File: config.mk
export PLATFORM = asap7
export DESIGN_NAME = fp_alu_pipe
export DESIGN_NICKNAME = d
export VERILOG_FILES = /design/src/rtl/fp_alu_pipe.sv
export SDC_FILE = /design/constraint.sdc
export NUM_CORES = 2
export LEC_CHECK = 0
export ABC_AREA = 1
export BUFFER_PORTS_ARGS = -buffer_cell BUFx3_ASAP7_75t_R
export CAP_MARGIN = 0
export CORE_MARGIN = 1
export CORE_UTILIZATION = 34
export CORNER = TC
export DETAILED_ROUTE_END_ITERATION = 7
export GPL_TIMING_DRIVEN = 1
export HOLD_SLACK_MARGIN = 10.0
export PLACE_DENSITY = 0.5
export SLEW_MARGIN = 20
export SYNTH_ARGS = -nofsm -noshare
export SYNTH_HDL_FRONTEND = slang
export SYNTH_SLANG_ARGS = --single-unit
File: constraint.sdc
# times in ps, capacitances in fF
create_clock -name clk -period 970 [get_ports clk]
set_clock_uncertainty 10 [all_clocks]
set_input_delay 97 -clock clk [delete_from_list [all_inputs] [get_ports clk]]
set_output_delay 97 -clock clk [all_outputs]
set_load 1 [all_outputs]
File: src/rtl/fp_alu_pipe.sv
// fp_alu_pipe: pipelined IEEE-style add/sub/mul with valid/ready flow control.
// Operands are captured on accept, then S1 classifies/aligns/multiplies,
// S2 adds and normalises, S3 saturates/flushes and packs the output registers.
module fp_alu_pipe #(
    parameter int EXP_W = 8,
    parameter int MAN_W = 23,
    parameter int TAG_W = 4,
    localparam int W = 1 + EXP_W + MAN_W
) (
    input  logic             clk,
    input  logic             rst,
    input  logic             in_valid,
    output logic             in_ready,
    input  logic [W-1:0]     x,
    input  logic [W-1:0]     y,
    input  logic [1:0]       op,
    input  logic [TAG_W-1:0] in_tag,
    output logic             out_valid,
    input  logic             out_ready,
    output logic [W-1:0]     result,
    output logic             overflow,
    output logic             underflow,
    output logic             illegal,
    output logic [TAG_W-1:0] out_tag
);
    localparam int M   = MAN_W + 1;       // mantissa with hidden bit
    localparam int A   = M + 3;           // aligned mantissa with guard/round/sticky
    localparam int S   = A + 1;           // sum with carry
    localparam int XW  = EXP_W + 2;       // signed working exponent
    localparam int LZW = $clog2(S) + 1;
    localparam logic [EXP_W-1:0]     EXP_ONES = '1;
    localparam logic signed [XW-1:0] BIAS_X   = XW'((1 << (EXP_W - 1)) - 1);
    localparam logic signed [XW-1:0] EXP_MAX  = XW'((1 << EXP_W) - 1);
    localparam logic signed [XW-1:0] EXP_ZERO = '0;

    typedef enum logic [1:0] {OP_ADD = 2'b00, OP_SUB = 2'b01, OP_MUL = 2'b10, OP_ILL = 2'b11} op_e;
    typedef enum logic [1:0] {K_SPEC, K_ADD, K_MUL} kind_e;

    logic w_advance;
    assign w_advance = !out_valid || out_ready;
    assign in_ready  = w_advance;

    // ---------------- operand capture rank ----------------
    logic             r_in_valid, r_s1_valid, r_s2_valid;
    logic [W-1:0]     r_in_x, r_in_y;
    op_e              r_in_op;
    logic [TAG_W-1:0] r_in_tag, r_s1_tag, r_s2_tag;

    // Stage valid bits: the whole pipe shifts together only when the output can move.
    // NOTE: sequential state uses non-blocking assignments so all stages update from pre-edge values.
    always_ff @(posedge clk) begin
        if (rst) begin
            r_in_valid <= 1'b0;
            r_s1_valid <= 1'b0;
            r_s2_valid <= 1'b0;
        end else if (w_advance) begin
            r_in_valid <= in_valid;
            r_s1_valid <= r_in_valid;
            r_s2_valid <= r_s1_valid;
        end
    end

    // Capture operands, op and tag on accept.
    // NOTE: datapath registers have no reset; the valid bits alone qualify their contents.
    always_ff @(posedge clk) begin
        if (w_advance) begin
            r_in_x   <= x;
            r_in_y   <= y;
            r_in_op  <= op_e'(op);
            r_in_tag <= in_tag;
        end
    end

    // ---------------- S1: unpack, classify, align / multiply ----------------
    logic             w_xs, w_ys, w_ys_eff, w_x_zero, w_y_zero, w_x_inf, w_y_inf, w_x_big;
    logic [EXP_W-1:0] w_xe, w_ye, w_big_e, w_diff;
    logic [MAN_W-1:0] w_xf, w_yf;
    logic [A-1:0]     w_big_m, w_small_m, w_shifted;
    logic             w_sticky;

    assign w_xs      = r_in_x[W-1];
    assign w_ys      = r_in_y[W-1];
    assign w_xe      = r_in_x[W-2 -: EXP_W];
    assign w_ye      = r_in_y[W-2 -: EXP_W];
    assign w_xf      = r_in_x[MAN_W-1:0];
    assign w_yf      = r_in_y[MAN_W-1:0];
    assign w_ys_eff  = w_ys ^ (r_in_op == OP_SUB);
    assign w_x_zero  = (w_xe == '0);
    assign w_y_zero  = (w_ye == '0);
    assign w_x_inf   = (w_xe == EXP_ONES);
    assign w_y_inf   = (w_ye == EXP_ONES);
    assign w_x_big   = (r_in_x[W-2:0] >= r_in_y[W-2:0]);
    assign w_big_e   = w_x_big ? w_xe : w_ye;
    assign w_diff    = w_x_big ? (w_xe - w_ye) : (w_ye - w_xe);
    assign w_big_m   = {1'b1, (w_x_big ? w_xf : w_yf), 3'b000};
    assign w_small_m = {1'b1, (w_x_big ? w_yf : w_xf), 3'b000};
    assign w_shifted = w_small_m >> w_diff;
    assign w_sticky  = |(w_small_m & ~({A{1'b1}} << w_diff));

    kind_e                 w1_kind;
    logic                  w1_sign, w1_sub, w1_ovf, w1_ill;
    logic signed [XW-1:0]  w1_exp;
    logic [A-1:0]          w1_ma, w1_mb;
    logic [W-1:0]          w1_res;

    // Special-case resolution and operand preparation for the arithmetic paths.
    // NOTE: every output gets a default first so no path can infer a latch.
    always_comb begin
        w1_kind = K_SPEC;
        w1_sign = 1'b0;
        w1_sub  = 1'b0;
        w1_exp  = '0;
        w1_ma   = '0;
        w1_mb   = '0;
        w1_res  = '0;
        w1_ovf  = 1'b0;
        w1_ill  = 1'b0;
        case (r_in_op)
            OP_ILL: w1_ill = 1'b1;
            OP_MUL: begin
                if (w_x_inf || w_y_inf) begin
                    w1_res = {w_xs ^ w_ys, EXP_ONES, {MAN_W{1'b0}}};
                    w1_ovf = 1'b1;
                end else if (w_x_zero || w_y_zero) begin
                    w1_res = {w_xs ^ w_ys, {(W-1){1'b0}}};
                end else begin
                    w1_kind = K_MUL;
                    w1_sign = w_xs ^ w_ys;
                    w1_exp  = {2'b00, w_xe} + {2'b00, w_ye} - BIAS_X;
                end
            end
            default: begin
                if (w_x_inf) begin
                    w1_res = {w_xs, EXP_ONES, {MAN_W{1'b0}}};
                    w1_ovf = 1'b1;
                end else if (w_y_inf) begin
                    w1_res = {w_ys_eff, EXP_ONES, {MAN_W{1'b0}}};
                    w1_ovf = 1'b1;
                end else if (w_x_zero && w_y_zero) begin
                    w1_res = {w_xs & w_ys_eff, {(W-1){1'b0}}};
                end else if (w_x_zero) begin
                    w1_res = {w_ys_eff, r_in_y[W-2:0]};
                end else if (w_y_zero) begin
                    w1_res = r_in_x;
                end else begin
                    w1_kind = K_ADD;
                    w1_sign = w_x_big ? w_xs : w_ys_eff;
                    w1_sub  = w_xs ^ w_ys_eff;
                    w1_exp  = {2'b00, w_big_e};
                    w1_ma   = w_big_m;
                    w1_mb   = w_shifted | A'(w_sticky);
                end
            end
        endcase
    end

    kind_e                r_s1_kind;
    logic                 r_s1_sign, r_s1_sub, r_s1_ovf, r_s1_ill;
    logic signed [XW-1:0] r_s1_exp;
    logic [A-1:0]         r_s1_ma, r_s1_mb;
    logic [M:0]           r_s1_prod;   // top M+1 bits of the mantissa product
    logic [W-1:0]         r_s1_res;

    // S1 register: prepared operands plus the truncated mantissa product.
    always_ff @(posedge clk) begin
        if (w_advance) begin
            r_s1_kind <= w1_kind;
            r_s1_sign <= w1_sign;
            r_s1_sub  <= w1_sub;
            r_s1_exp  <= w1_exp;
            r_s1_ma   <= w1_ma;
            r_s1_mb   <= w1_mb;
            r_s1_prod <= (M+1)'(({{M{1'b0}}, 1'b1, w_xf} * {{M{1'b0}}, 1'b1, w_yf}) >> (M - 1));
            r_s1_res  <= w1_res;
            r_s1_ovf  <= w1_ovf;
            r_s1_ill  <= w1_ill;
            r_s1_tag  <= r_in_tag;
        end
    end

    // ---------------- S2: add mantissas and normalise ----------------
    logic [S-1:0]   w_sum, w_norm;
    logic [LZW-1:0] w_lz;

    assign w_sum  = r_s1_sub ? ({1'b0, r_s1_ma} - {1'b0, r_s1_mb})
                             : ({1'b0, r_s1_ma} + {1'b0, r_s1_mb});
    assign w_norm = w_sum << w_lz;

    // Leading-zero count of the sum (highest set bit wins).
    always_comb begin
        w_lz = '0;
        for (int i = 0; i < S; i++) begin
            if (w_sum[i]) w_lz = LZW'(S - 1 - i);
        end
    end

    logic                 w2_special, w2_ovf, w2_ill;
    logic signed [XW-1:0] w2_exp;
    logic [MAN_W-1:0]     w2_frac;
    logic [W-1:0]         w2_res;

    // Normalise the add or multiply result; exact cancellation becomes +0.
    always_comb begin
        w2_special = 1'b1;
        w2_res     = r_s1_res;
        w2_ovf     = r_s1_ovf;
        w2_ill     = r_s1_ill;
        w2_exp     = r_s1_exp;
        w2_frac    = '0;
        case (r_s1_kind)
            K_ADD: begin
                if (w_sum == '0) begin
                    w2_res = '0;
                end else begin
                    w2_special = 1'b0;
                    w2_exp     = r_s1_exp + XW'(1) - XW'(w_lz);
                    w2_frac    = MAN_W'(w_norm >> (S - M));
                end
            end
            K_MUL: begin
                w2_special = 1'b0;
                if (r_s1_prod[M]) begin
                    w2_exp  = r_s1_exp + XW'(1);
                    w2_frac = r_s1_prod[M-1:1];
                end else begin
                    w2_frac = r_s1_prod[M-2:0];
                end
            end
            default: ;
        endcase
    end

    logic                 r_s2_special, r_s2_sign, r_s2_ovf, r_s2_ill;
    logic signed [XW-1:0] r_s2_exp;
    logic [MAN_W-1:0]     r_s2_frac;
    logic [W-1:0]         r_s2_res;

    // S2 register: normalised sign/exponent/fraction or a finished special result.
    always_ff @(posedge clk) begin
        if (w_advance) begin
            r_s2_special <= w2_special;
            r_s2_sign    <= r_s1_sign;
            r_s2_exp     <= w2_exp;
            r_s2_frac    <= w2_frac;
            r_s2_res     <= w2_res;
            r_s2_ovf     <= w2_ovf;
            r_s2_ill     <= w2_ill;
            r_s2_tag     <= r_s1_tag;
        end
    end

    // ---------------- S3: range check and pack ----------------
    // Output registers: saturate/flush out-of-range exponents; bubbles load zeros.
    always_ff @(posedge clk) begin
        if (rst) begin
            out_valid <= 1'b0;
            result    <= '0;
            overflow  <= 1'b0;
            underflow <= 1'b0;
            illegal   <= 1'b0;
            out_tag   <= '0;
        end else if (w_advance) begin
            out_valid <= r_s2_valid;
            out_tag   <= r_s2_valid ? r_s2_tag : '0;
            result    <= '0;
            overflow  <= 1'b0;
            underflow <= 1'b0;
            illegal   <= 1'b0;
            if (r_s2_valid) begin
                if (r_s2_special) begin
                    result   <= r_s2_res;
                    overflow <= r_s2_ovf;
                    illegal  <= r_s2_ill;
                end else if (r_s2_exp >= EXP_MAX) begin
                    result   <= {r_s2_sign, EXP_ONES, {MAN_W{1'b0}}};
                    overflow <= 1'b1;
                end else if (r_s2_exp <= EXP_ZERO) begin
                    result    <= {r_s2_sign, {(W-1){1'b0}}};
                    underflow <= 1'b1;
                end else begin
                    result <= {r_s2_sign, r_s2_exp[EXP_W-1:0], r_s2_frac};
                end
            end
        end
    end
endmodule

==> results by group <==
Setup path
  – Worst reg2reg path endpoint: r_s1_prod[20]
  – Worst EP arrival: just over 1000 ps
  – Worst Setup SP: r_in_x[12]
  – Crit end category: flop
  – Max incr delay on CP: 81 ps
  – CP Launch Type: flop
  – Reg2Reg Setup Slack: between 8 and 9 ps
  – Worst path slowest cell: DFFHQNx2
  – CP Max Fanout: 7
  – CP Buf/Inv Count: 10
  – Reg2reg path depth: 30
  – RR Startpoint: r_in_x[12]
  – Kind of critical path: reg2reg
  – Critical Path RT: 1047 ps
  – CP delay by family, top: adder cells

Min path
  – WHS Endpoint: r_in_x[19]
  – Hold Crit Depth: 2
  – Worst hold path type: in2reg
  – HP Start: x[19]

Die
  – IO Count: between 100 and 150
  – Initial Util: between 30% and 40%
  – Total core area: 1690 um^2
  – Row count: ~150
  – Die area: between 1500 and 2000 um^2
  – Die H: ~43 um
  – Die X: 43.2 um

Synth
  – FF+latch count, synth: between 300 and 400
  – Asr flop ratio synth: 0%
  – Syn_nets: 5878
  – Top cell type's share of synthesized area: between 10% and 20%
  – Mapped Area: just under 600 um^2
  – Top FF cell, synth: DFFHQNx1
  – Synth area leaders: FAx1 (17%), DFFHQNx1 (16%), NOR2x1 (12%), INVx1 (9.2%), AO21x1 (6.2%)
  – Post-synth cell types: 45
  – Post-synth top area cell: FAx1
  – Syn. warnings: 1
  – Sequential element share of the synthesized area: approximately 16%
  – Mapped Avg Cell Area: ~0.11 um^2
  – Post-Syn Instances: roughly 5300

Global route
  – Total grt overflow: 0
  – Largest net degree at the start of global routing: between 100 and 150
  – First-pass GRT wire length: ~25 mm
  – Global Route Usage Sum: between 10% and 20%
  – Vias in the first global route: around 39000

Layout
  – Finished Layout Cells: 6000
  – Final core occ: 37.3%
  – Share of layout cells above drive strength 1: between 20% and 30%
  – # diodes: 0
  – NumNets Final: about 6200
  – Filler instances: about 8800
  – Area delta synth->final: 9.11%

Clocking
  – Clock Pin Slew Worst Setup and Hold Paths: 16 ps
  – Clock buffer depth: 3
  – Sink Count: approximately 310
  – TritonCTS clock tree: built
  – Root buf cell: BUFx8
  – Skew-Pair Late Insertion Delay: just over 100 ps
  – CTS Buf Count: 21
  – H-tree levels: 1

STA
  – Final hold violations: 0
  – RSZ-0062 raised after global routing: true
  – Min Tclk post-route: 962 ps
  – Slew Viols, Final: 0
  – Slew @ Worst Pin: roughly 210 ps
  – Fin crit share: between 90% and 100%
  – Slew margin rel.: roughly a third
  – Fmax: 1040 MHz
  – Setup-failing EPs final: 0

Detailed routing
  – M4 wire length: 1.32 mm
  – Post-DRT Antenna Nets: 0
  – Pre-antenna DRT Iters: 5
  – Routed WL: approximately 17 mm
  – DR vias: roughly 44000
  – M3 routed WL: between 8 and 9 mm
  – Routed M2 length: roughly 6.7 mm
  – Vias per cell: roughly 7.3
  – WL/cell: 2.84 um
  – Residual DRC: 0
  – Number of DRC violations after detailed-routing iteration 0: between 900 and 1000

Place
  – Placed insts: ~5800
  – I/O Buffers: between 100 and 150
  – Hpwl dp: 13.9 mm
  – Placer Congestion: between 0.6 and 0.7

Outcome
  – Status: completed

Flow run
  – Max Cap Violations: 0
[cells by family (layout without fill, tap and decap cells)]
| family | count (synthesis) | in the layout | share of synthesized area, % |
|---|---|---|---|
| flip-flops | 313 | 313 | 15.8 |
| buffers and inverters | 1511 | 1798 | 13.0 |
| adder cells (fa/ha/maj) | 483 | 483 | 17.0 |
| XOR/XNOR | 247 | 247 | 6.88 |
| AND/OR/NAND/NOR | 1640 | 1640 | 25.9 |
| AO/OA/AOI/OAI | 1138 | 1138 | 21.4 |
[sequential cells by signal, indices dropped and copies added, names as in the netlist, 10 cells and up]
name	cells
r_s2_exp	10
r_s1_mb	27
r_in_x	32
result	32
r_s2_frac	23
r_s1_res	32
r_s1_prod	25
r_s2_res	32
r_s1_ma	23
r_s1_exp	10
r_in_y	32
[worst reg2reg max path, delay by kind of cell (launching register included)]
kind            cells  stage delay, ps
fa+ha+maj           7             342
buf+inv            10             218
compound gates      8             179
simple gates        4              85
flops               1              81
xor+xnor            1              38
[worst max path at each step]
stage | depth (start not counted) | slack, ps | endpoint
after floorplan | 40 | -0.4 | r_s2_exp[8]
after global placement | 29 | -24 | r_s1_prod[16]
after detailed placement | 29 | -18 | r_s1_prod[16]
after CTS | 29 | -2 | r_s1_prod[20]
after global routing | 30 | -35 | r_s1_prod[20]
final | 30 | 8 | r_s1_prod[20]
[final cells by class]
class / count / area (um^2) / area share [%]
clock buffers: 32 / 7.71 / 1.23
clock inverters: 6 / 0.656 / 0.104
inverters: 1228 / 54.2 / 8.61
multi-input cells: 3508 / 411 / 65.4
flip-flops and latches: 313 / 91.5 / 14.6
well taps: 381 / 11.1 / 1.77
repair buffers: 532 / 52.6 / 8.36
[layer usage]
metal	GRT usage, %	part of all wire [%]
M2	26.1	40
M3	23.0	51
M4	1.74	7.7
M5	1.12	1.7
M6	0	0.012
M7	0	0.012
[cells in the final DEF, fill, tap and decap left out, types with 36 or more instances in the layout]
cell type,instances
BUFx2,72
NOR2x1,786
BUFx3,369
AO22x1,36
DFFHQNx1,294
NAND2x1,321
AND3x1,84
OAI21x1,198
AO21x1,408
AO221x1,44
AO32x1,93
XOR2x2,204
AND2x2,272
INVx1,1203
BUFx6f,74
NOR2x2,36
OR3x1,49
OA21x2,107
AOI21x1,161
FAx1,472
XNOR2x2,42
[stage by stage]
stage | instance area [um^2] | hold WS [ps] | setup TNS (ps) | setup WS (ps)
2_1_floorplan | 576 | 39.6 | -0.414 | -0.414
3_3_place_gp | 601 | 41.1 | -66.7 | -24.0
3_5_place_dp | 601 | 41.7 | -56.8 | -18.0
4_1_cts | 616 | 10.1 | -2.06 | -2.06
5_1_grt | 629 | 11.3 | -244 | -35.4
6_report | 629 | 16.8 | 0 | 8.30
[Yosys cell counts (4+ instances only)]
cell type,count
BUFx3,8
OR4x1,8
NOR2x2,17
OAI21x1,198
AOI221x1,6
AO21x1,408
AND5x1,8
XOR2x2,204
NAND2x1,321
AOI22x1,25
DFFHQNx1,313
AO221x1,44
BUFx2,268
OAI22x1,13
AO22x1,36
AND4x1,9
NAND3x1,15
XNOR2x2,42
NOR2x1,805
NAND2x2,18
OR2x2,8
OR3x1,49
AND2x2,274
INVx2,14
OA22x2,7
AOI211x1,4
MAJx2,11
OA211x2,35
INVx1,1212
AND3x1,84
BUFx6f,5
NOR3x1,16
OA21x2,107
AO32x1,93
AOI21x1,161
FAx1,472
[repair_timing]
| action | in CTS | in global routing |
|---|---|---|
| gates cloned | 0 | 1 |
| endpoints found under the hold margin | 70 | 1 |
| gates resized for setup | 18 | 61 |
| endpoints found under the setup margin | 14 | 44 |
| pin swaps | 26 | 78 |
| hold buffers | 68 | 1 |
| setup buffers | 18 | 92 |
Power is not shown: default switching activity piles up to over one toggle a cycle in this logic, so the estimate is an artifact.
